===== src/rtl/hop_select_kernel.sv =====
// hop_select_kernel: four-stage Bluetooth basic-hopping channel selection kernel.
// Define HOP_PAGE_EN to compile in page-mode X computation and regi_koffset_b train select.
module hop_select_kernel (
    input  logic        clk_6M,
    input  logic        rstz,
    input  logic        hop_start_p,
    input  logic [1:0]  hop_mode,
    input  logic [27:0] hop_clk,
    input  logic [27:0] hop_addr,
    input  logic        regi_koffset_b,
    output logic        hop_valid_p,
    output logic [6:0]  hop_chan,
    output logic        hop_busy
);

    function automatic logic [4:0] bfly(input logic [4:0] z, input logic en,
                                        input logic [2:0] i, input logic [2:0] j);
        logic [4:0] r;
        r = z;
        if (en) begin
            r[i] = z[j];
            r[j] = z[i];
        end
        return r;
    endfunction

    // Butterflies are applied from P13 (first stage) down to P0 (last stage).
    function automatic logic [4:0] perm5(input logic [4:0] z_in, input logic [13:0] p);
        logic [4:0] z;
        z = z_in;
        z = bfly(z, p[13], 3'd1, 3'd2);
        z = bfly(z, p[12], 3'd0, 3'd3);
        z = bfly(z, p[11], 3'd1, 3'd3);
        z = bfly(z, p[10], 3'd2, 3'd4);
        z = bfly(z, p[9],  3'd0, 3'd3);
        z = bfly(z, p[8],  3'd1, 3'd4);
        z = bfly(z, p[7],  3'd3, 3'd4);
        z = bfly(z, p[6],  3'd0, 3'd2);
        z = bfly(z, p[5],  3'd1, 3'd3);
        z = bfly(z, p[4],  3'd0, 3'd4);
        z = bfly(z, p[3],  3'd3, 3'd4);
        z = bfly(z, p[2],  3'd1, 3'd2);
        z = bfly(z, p[1],  3'd2, 3'd3);
        z = bfly(z, p[0],  3'd0, 3'd1);
        return z;
    endfunction

    logic       s1_valid_q, s1_valid_d;
    logic [4:0] s1_x_q, s1_x_d;
    logic       s1_y1_q, s1_y1_d;
    logic [4:0] s1_a_q, s1_a_d;
    logic [3:0] s1_b_q, s1_b_d;
    logic [4:0] s1_c_q, s1_c_d;
    logic [8:0] s1_d_q, s1_d_d;
    logic [6:0] s1_e_q, s1_e_d;
    logic [6:0] s1_f_q, s1_f_d;

    logic       s2_valid_q, s2_valid_d;
    logic [4:0] s2_z_q, s2_z_d;
    logic       s2_y1_q, s2_y1_d;
    logic [4:0] s2_c_q, s2_c_d;
    logic [8:0] s2_d_q, s2_d_d;
    logic [6:0] s2_e_q, s2_e_d;
    logic [6:0] s2_f_q, s2_f_d;

    logic       s3_valid_q, s3_valid_d;
    logic [4:0] s3_perm_q, s3_perm_d;
    logic       s3_y1_q, s3_y1_d;
    logic [6:0] s3_e_q, s3_e_d;
    logic [6:0] s3_f_q, s3_f_d;

    logic       hop_valid_q, hop_valid_d;
    logic [6:0] hop_chan_q, hop_chan_d;
    logic       hop_busy_q, hop_busy_d;

    logic       sel_scan;
    logic       sel_page;
    logic [6:0] f_mod;
    logic [8:0] sum;
    logic [6:0] k;
    logic [5:0] k_hi;

    assign sel_scan = (hop_mode == 2'd1);
    assign f_mod    = 7'(({hop_clk[27:7], 4'b0000}) % 25'd79);

`ifdef HOP_PAGE_EN
    logic [4:0] koffset;
    logic [3:0] page_phase;
    logic [4:0] page_x;

    always_comb begin
        koffset    = regi_koffset_b ? 5'd8 : 5'd24;
        page_phase = {hop_clk[4:2], hop_clk[0]} - hop_clk[15:12];
        page_x     = hop_clk[16:12] + koffset + {1'b0, page_phase};
    end

    assign sel_page = (hop_mode == 2'd2);
`else
    logic unused_page_inputs;
    assign unused_page_inputs = regi_koffset_b ^ hop_clk[0];
    assign sel_page = 1'b0;
`endif

    always_comb begin
        s1_valid_d = hop_start_p;
        s1_x_d     = hop_clk[6:2];
        s1_y1_d    = hop_clk[1];
        s1_a_d     = hop_addr[27:23];
        s1_b_d     = hop_addr[22:19];
        s1_c_d     = {hop_addr[8], hop_addr[6], hop_addr[4], hop_addr[2], hop_addr[0]};
        s1_d_d     = hop_addr[18:10];
        s1_e_d     = {hop_addr[13], hop_addr[11], hop_addr[9], hop_addr[7],
                      hop_addr[5], hop_addr[3], hop_addr[1]};
        s1_f_d     = f_mod;
        if (sel_scan) begin
            s1_x_d  = hop_clk[16:12];
            s1_y1_d = 1'b0;
            s1_f_d  = 7'd0;
        end else if (sel_page) begin
`ifdef HOP_PAGE_EN
            s1_x_d  = page_x;
`endif
            s1_f_d  = 7'd0;
        end else begin
            s1_a_d = s1_a_d ^ hop_clk[25:21];
            s1_c_d = s1_c_d ^ hop_clk[20:16];
            s1_d_d = s1_d_d ^ hop_clk[15:7];
        end
    end

    always_comb begin
        s2_valid_d = s1_valid_q;
        s2_z_d     = ((s1_x_q + s1_a_q) ^ {1'b0, s1_b_q}) ^ {5{s1_y1_q}};
        s2_y1_d    = s1_y1_q;
        s2_c_d     = s1_c_q;
        s2_d_d     = s1_d_q;
        s2_e_d     = s1_e_q;
        s2_f_d     = s1_f_q;

        s3_valid_d = s2_valid_q;
        s3_perm_d  = perm5(s2_z_q, {s2_c_q ^ {5{s2_y1_q}}, s2_d_q});
        s3_y1_d    = s2_y1_q;
        s3_e_d     = s2_e_q;
        s3_f_d     = s2_f_q;
    end

    // Sum never exceeds 268, so three conditional subtractions fully reduce it mod 79.
    always_comb begin
        sum = {4'd0, s3_perm_q} + {2'd0, s3_e_q} + {2'd0, s3_f_q} + {3'd0, s3_y1_q, 5'd0};
        if (sum >= 9'd79) sum = sum - 9'd79;
        if (sum >= 9'd79) sum = sum - 9'd79;
        if (sum >= 9'd79) sum = sum - 9'd79;
        k    = sum[6:0];
        k_hi = 6'(k - 7'd40);

        hop_valid_d = s3_valid_q;
        hop_chan_d  = hop_chan_q;
        if (s3_valid_q) begin
            hop_chan_d = (k < 7'd40) ? {k[5:0], 1'b0} : {k_hi, 1'b1};
        end
        hop_busy_d = s1_valid_d | s2_valid_d | s3_valid_d | hop_valid_d;
    end

    always_ff @(posedge clk_6M) begin
        if (rstz) begin
            s1_valid_q  <= 1'b0;
            s2_valid_q  <= 1'b0;
            s3_valid_q  <= 1'b0;
            hop_valid_q <= 1'b0;
            hop_chan_q  <= 7'd0;
            hop_busy_q  <= 1'b0;
        end else begin
            s1_valid_q  <= s1_valid_d;
            s2_valid_q  <= s2_valid_d;
            s3_valid_q  <= s3_valid_d;
            hop_valid_q <= hop_valid_d;
            hop_chan_q  <= hop_chan_d;
            hop_busy_q  <= hop_busy_d;
        end
    end

    // Datapath registers need no reset: they are only consumed alongside a valid bit.
    always_ff @(posedge clk_6M) begin
        s1_x_q    <= s1_x_d;
        s1_y1_q   <= s1_y1_d;
        s1_a_q    <= s1_a_d;
        s1_b_q    <= s1_b_d;
        s1_c_q    <= s1_c_d;
        s1_d_q    <= s1_d_d;
        s1_e_q    <= s1_e_d;
        s1_f_q    <= s1_f_d;
        s2_z_q    <= s2_z_d;
        s2_y1_q   <= s2_y1_d;
        s2_c_q    <= s2_c_d;
        s2_d_q    <= s2_d_d;
        s2_e_q    <= s2_e_d;
        s2_f_q    <= s2_f_d;
        s3_perm_q <= s3_perm_d;
        s3_y1_q   <= s3_y1_d;
        s3_e_q    <= s3_e_d;
        s3_f_q    <= s3_f_d;
    end

    assign hop_valid_p = hop_valid_q;
    assign hop_chan    = hop_chan_q;
    assign hop_busy    = hop_busy_q;

endmodule


===== config.mk =====
export PLATFORM = ihp-sg13g2
export DESIGN_NAME = hop_select_kernel
export DESIGN_NICKNAME = d
export VERILOG_FILES = /design/src/rtl/hop_select_kernel.sv
export SDC_FILE = /design/constraint.sdc
export NUM_CORES = 1
export LEC_CHECK = 0
export CORE_MARGIN = 20
export CORE_UTILIZATION = 66
export CTS_CLUSTER_DIAMETER = 40
export DETAILED_ROUTE_END_ITERATION = 8
export DONT_BUFFER_PORTS = 1
export PLACE_DENSITY = 0.81
export SLEW_MARGIN = 20
export SYNTH_ARGS = -nofsm -noshare
export SYNTH_HDL_FRONTEND = slang
export SYNTH_SLANG_ARGS = --single-unit

===== constraint.sdc =====
create_clock -name clk_6M -period 12.1 [get_ports clk_6M]
set_clock_uncertainty 0.05 [all_clocks]
set_input_delay 2.42 -clock clk_6M [delete_from_list [all_inputs] [get_ports clk_6M]]
set_output_delay 2.42 -clock clk_6M [all_outputs]
set_load 0.05 [all_outputs]

==> summary.txt, run 1 <==
Critical path
  – Worst EP required: 12.21 ns
  – Slowest cell on crit path: a221oi_1
  – Crit-path most repeated cell: a221oi_1
  – R2R depth: 38
  – FF-to-FF Start: s3_e_q[2]
  – Flop2flop setup slack: 6.90 ns
  – Setup CP Type: in -> reg
  – Maximum fanout along the worst path: 13
  – R2R Path End: hop_chan[5]
  – Slowest stage delay, CP: 0.34 ns
  – Worst EP arrival: 11.57 ns
  – CP Launch Type: primary input
  – Critical Path End Type: flop

Hold path
  – Hold path depth: 0
  – Worst hold path endpoint: s2_e_q[0]
  – Hold_sp: s1_e_q[0]
  – Hold crit path type: reg -> reg

Detailed routing
  – Drt first pass iters: 5
  – Number of remaining DRC errors: 0
  – Vias: 10660
  – Final ANT Viol Nets: 0
  – Drt total wl: 36.23 mm
  – DR vias/cell: 6.638
  – Average wire per standard cell: 22.56 µm
  – Drt initial violations: 815

STA
  – Max Freq: 0.08730 GHz
  – RSZ-0062 raised after global routing: false
  – Period utilization: 94.67%
  – Final hold violation count: 0
  – Final setup fails: 0
  – Slew Viols, Final: 0
  – Worst Tran Pin Value: 0.4561 ns
  – Fin crit period: 11.46 ns
  – Max-fanout violation count: 1
  – Slew margin rel.: 81.81%
  – Final setup TNS: 0 ns

Floorplanning
  – Die Area: 45400 µm²
  – # Taps: 0
  – Starting Density: 67.27%
  – Die Ht: 213.1 µm
  – Row count: 45
  – Core Footprint: 29390 µm²
  – I/O Pins: 71
  – Chip width: 213.1 µm

Run
  – Max-Cap Viols: 0

Synth
  – Avg Inst Size Synth: 13.05 µm²
  – Distinct cells, synth: 44
  – Seq cells post-synth: 109
  – Post-synthesis sequential area ratio: 27.01%
  – Ys flop type: dfrbpq_1
  – Synth Instances: 1515
  – Mapped cell area: 19770 µm²
  – Ys Warns: 1

Placement
  – PortBufs: 0
  – GPL Wtd Cong: 0.5295
  – Placed wire-length estimate: 28.53 mm

Clock tree
  – Worst skew pair latency: 0.29 ns
  – Clock Path Buffers: 2
  – Clock transition at path regs: 0.03 ns
  – Clock root cell: buf_8
  – CTS tree: done
  – Clk sink count: 109
  – H-tree levels: 4
  – CTS buffer count: 17

Layout
  – Register Area: 5340 µm²
  – Ant. Diodes: 0
  – Nets: 1667
  – Share of layout cells above drive strength 1: 4.857%
  – Area grow syn2layout: 3.946%
  – FILL cells: 1469
  – Multi-input gate area: 12490 µm²

GRT
  – Vias in the first global route: 9963
  – First-pass GRT wire length: 59.44 mm
  – GR Overflow Total: 0
  – All-Layer GR Usage: 10.62%
  – Antenna violations before repair: 0
  – Largest net degree at the start of global routing: 17

Outcome
  – Failing checks: max-fanout violations
  – Status: complete, but fails checks
-- placed cells by master, fill, tap and decap left out, drive strengths merged --
master and count:
mux2 50, a221oi 45, dfrbpq 109, or4 13, nor2 131, and3 18
nand3b 14, and2 56, or2 28, or3 18, and4 10, nand4 34
nor3 50, nor4 18, xor2 16, inv 54, xnor2 75, nand2 153
nand3 74, tiehi 109, nand2b 44, a21o 42, nor2b 20, buf 122
a22oi 38, a21oi 111, o21ai 154
-- worst max-delay path, delay by kind of cell --
family | cells | cell delay [ns]
compound gates | 23 | 4.13
simple gates | 15 | 2.69
mux | 6 | 1.31
buf+inv | 5 | 0.74
xor+xnor | 1 | 0.24
-- cells in the mapped netlist, types with 26 or more instances --
library cell	count	area share, %
o21ai_1	154	7.1
nand2_1	148	5.4
nor2_1	124	4.6
dfrbpq_1	109	27
a21oi_1	100	4.6
xnor2_1	75	5.5
nand3_1	74	3.4
buf_1	62	2.3
and2_1	53	2.4
mux2_1	49	4.5
nor3_1	48	2.2
a221oi_1	45	3.3
inv_1	45	1.2
nand2b_1	42	1.9
a21o_1	40	2.6
a22oi_1	38	2.1
nand4_1	34	1.9
buf_4	33	2.4
buf_2	28	1.3
or2_1	26	1.2
-- what timing repair did --
action,in CTS,in global routing
setup buffers,0,11
gates resized for setup,0,1
hold buffers,0,0
endpoints found under the setup margin,0,5
-- cells by family (layout without fill, tap and decap cells) --
kind of cell | count (synthesis) | in the layout | synth area share (%)
compound gates | 390 | 390 | 20.57
xor+xnor | 91 | 91 | 6.681
buf+inv | 193 | 176 | 9.838
flops | 109 | 109 | 27.01
mux | 50 | 50 | 4.598
other cells | 1 | 109 | 0.03671
simple gates | 681 | 681 | 31.27
-- per-stage QoR --
stage | instance area, µm² | hold WS [ns] | utilization, % | setup WS (ns) | instances
after floorplan | 20560 | 0.1336 | - | 1.832 | 1623
after global placement | 19680 | 0.1339 | 66.95 | 0.6383 | 1575
after detailed placement | 19680 | 0.1342 | 66.95 | 0.5468 | 1575
after CTS | 20440 | 0.1354 | 69.56 | 0.7756 | 1595
after global routing | 20550 | 0.1404 | 69.92 | 0.01713 | 1606
final | 20550 | 0.1401 | 69.92 | 0.6450 | 1606
-- layer usage --
metal / vias up / part of all wire, % / wire length (µm) / global-route usage, %
Metal1: 5450 / - / - / -
Metal2: 4780 / 52 / 18790 / 27.67
Metal3: 422 / 42 / 15250 / 15.67
Metal4: 8 / 5.8 / 2103 / 0.5019
Metal5: - / 0.22 / 80 / 0.06161
-- flip-flops by register name (all words and copies together), names as in the netlist, 7 cells and up --
register / flops
s1_d_q: 9
s2_d_q: 9
hop_chan: 7
s1_e_q: 7
s1_f_q: 7
s2_e_q: 7
s2_f_q: 7
s3_e_q: 7
s3_f_q: 7
-- worst max-delay path by stage --
stage	startpoint	to	slack, ns	cells after the start
floorplan	hop_clk[23]	s1_f_q[4]	1.83	64
global placement	hop_clk[22]	s1_f_q[5]	0.64	50
detailed placement	hop_clk[22]	s1_f_q[5]	0.55	50
CTS	hop_clk[22]	s1_f_q[4]	0.78	50
global route	hop_clk[24]	s1_f_q[4]	0.02	50
finish	hop_clk[22]	s1_f_q[4]	0.64	50
-- area by class of cell --
class | count | area share, %
Sequential cell | 109 | 25.98
Inverter | 51 | 1.421
Timing Repair Buffer | 105 | 4.264
Multi-Input combinational cell | 1212 | 60.76
Tie cell | 109 | 3.849
Clock inverter | 3 | 0.07946
Clock buffer | 17 | 3.646
Power of run 1 is not shown: default switching activity piles up to over one toggle a cycle in this logic, so the estimate is an artifact.
==> run 2, diff against run 1 <==
- CTS_BUF_LIST: default -> sg13g2_buf_16
==> run 2 against run 1 <==
Effect of this change:
- critical path type unchanged
- via count down 0.40%
- critical path depth down 1
- sequential cell count unchanged
- the flow still finishes with violations (max-fanout violations)
- count of clock-buffer cells in the layout unchanged
- non-clock buffer count up 1
==> summary.txt, run 2 (synthesis gave the netlist of run 1 again) <==
Floorplanning
  – Die Area: 45400 µm² (unchanged)
  – Chip width: 213.1 µm (unchanged)
  – # Taps: 0 (unchanged)
  – I/O Pins: 71 (unchanged)
  – Die Ht: 213.1 µm (unchanged)
  – Row count: 45 (unchanged)
  – Core Footprint: 29390 µm² (unchanged)
  – Starting Density: 67.27% (unchanged)

Detailed routing
  – Drt first pass iters: 5 (unchanged)
  – Vias: 10620 (-0.40%)
  – Top Layer Used: Metal5
  – Drt initial violations: 881 (+8.1%)
  – Average wire per standard cell: 22.56 µm (about the same)
  – DR WL Metal3: 15.27 mm (+0.12%)
  – Number of remaining DRC errors: 0 (unchanged)
  – Final ANT Viol Nets: 0 (unchanged)
  – Drt total wl: 36.25 mm (about the same)
  – Metal4 wire length: 2.058 mm (-2.1%)
  – Metal2 WL: 18.83 mm (+0.20%)
  – DR vias/cell: 6.607 (-0.47%)

Clock tree
  – H-tree levels: 4 (unchanged)
  – Clock transition at path regs: 0.03 ns (about the same)
  – # hold bufs at CTS: 0 (unchanged)
  – CTS buffer count: 17 (unchanged)
  – Clock Path Buffers: 2 (unchanged)
  – Worst skew pair latency: 0.22 ns (-0.07 ns)
  – Clock root cell: buf_16
  – Clk sink count: 109 (unchanged)
  – CTS tree: done

STA
  – Final setup TNS: 0 ns (unchanged)
  – Fin crit period: 11.46 ns (+0.004901 ns)
  – Worst Tran Pin Value: 0.4511 ns (-0.005064 ns)
  – Max-fanout violation count: 1 (unchanged)
  – Slew margin rel.: 82.01% (+0.20 points)
  – Period utilization: 94.71% (about the same)
  – Max Freq: 0.08726 GHz (about the same)
  – Slew Viols, Final: 0 (unchanged)
  – Final setup fails: 0 (unchanged)
  – Final hold violation count: 0 (unchanged)

Critical path
  – Slowest stage delay, CP: 0.35 ns (about the same)
  – Critical Path End Type: flop
  – Crit path buf inv count: 4 (-1)
  – Worst EP required: 12.13 ns (-0.08 ns)
  – Crit-path leading delay family: compound AO/OA/AOI/OAI gates
  – CP Depth: 49 (-2.0%)
  – R2R depth: 38 (unchanged)
  – Setup CP Type: in -> reg
  – Worst EP arrival: 11.49 ns (-0.08 ns)
  – Crit-path most repeated cell: a221oi_1
  – Slowest cell on crit path: a221oi_1
  – Maximum fanout along the worst path: 13 (unchanged)
  – CP Launch Type: primary input

GRT
  – Vias in the first global route: 9964 (+0.010%)
  – GR Overflow Total: 0 (unchanged)
  – Largest net degree at the start of global routing: 17 (unchanged)
  – First-pass GRT wire length: 59.43 mm (about the same)
  – Antenna violations before repair: 0 (unchanged)
  – All-Layer GR Usage: 10.60% (-0.013 points)

Layout
  – Nets: 1668 (+0.060%)
  – Share of layout cells above drive strength 1: 4.854% (about the same)
  – Commonest cells after routing, fill and taps aside: o21ai_1, nand2_1, nor2_1
  – Ant. Diodes: 0 (unchanged)
  – Area grow syn2layout: 4.093%
  – Most common cell after layout, fill and taps aside: o21ai_1
  – Biggest regs: s1_d_q: 9 flops, s2_d_q: 9 flops

Placement
  – PortBufs: 0 (unchanged)
  – GPL Wtd Cong: 0.5295 (unchanged)
  – Placed wire-length estimate: 28.53 mm (unchanged)

Run
  – Max-Cap Viols: 0 (unchanged)

Outcome
  – Status: complete, but fails checks
  – Failing checks: max-fanout violations

Hold path
  – Hold path depth: 0 (unchanged)
  – Hold crit path type: reg -> reg
[run 2: cell count changes in the layout (fill, tap and decap cells not counted)]
cell,before,now
buf_1,91,92
buf_16,16,17
buf_8,6,5
[run 2: per-layer routing]
layer | global-route usage [%] | up-vias
Metal5 | 0.06161 | -
Metal2 | 27.70 | 4751
Metal4 | 0.5019 | 9
Metal3 | 15.60 | 404
Metal1 | - | 5453
[run 2: final cells by class]
class | count | area [µm²]
multi-input cells | 1212 | 12490
repair buffers | 106 | 883.6
clock buffers | 17 | 771.1
fillers | 1464 | 8813
tie cells | 109 | 791.1
inverters | 51 | 292.1
clock inverters | 3 | 16.33
flip-flops and latches | 109 | 5340
[run 2: final timing paths]
check	from	end	slack [ns]
worst min-delay path	s1_e_q[0]	s2_e_q[0]	0.14
worst min register to register	s1_e_q[0]	s2_e_q[0]	0.14
worst max register to register	s3_e_q[2]	hop_chan[5]	6.90
worst max-delay path	hop_clk[22]	s1_f_q[4]	0.64
[run 2: what timing repair did]
| item | in CTS | in global routing |
|---|---|---|
| gates resized for setup | 0 | 1 |
| hold endpoints to repair | 0 | 0 |
| setup buffers | 0 | 12 |
| setup endpoints to repair | 0 | 6 |
[run 2: through the flow]
stage	hold WS, ns	worst slack (ns)	cells	utilization, %	cell area (µm²)
6_report	0.1391	0.6401	1607	70.02	20580
5_1_grt	0.1416	-0.02367	1607	70.02	20580
4_1_cts	0.1334	0.6964	1595	69.63	20470
3_5_place_dp	0.1342	0.5468	1575	66.95	19680
3_3_place_gp	0.1339	0.6383	1575	66.95	19680
2_1_floorplan	0.1336	1.832	1623	-	20560
Power of run 2 is left out for the same reason.
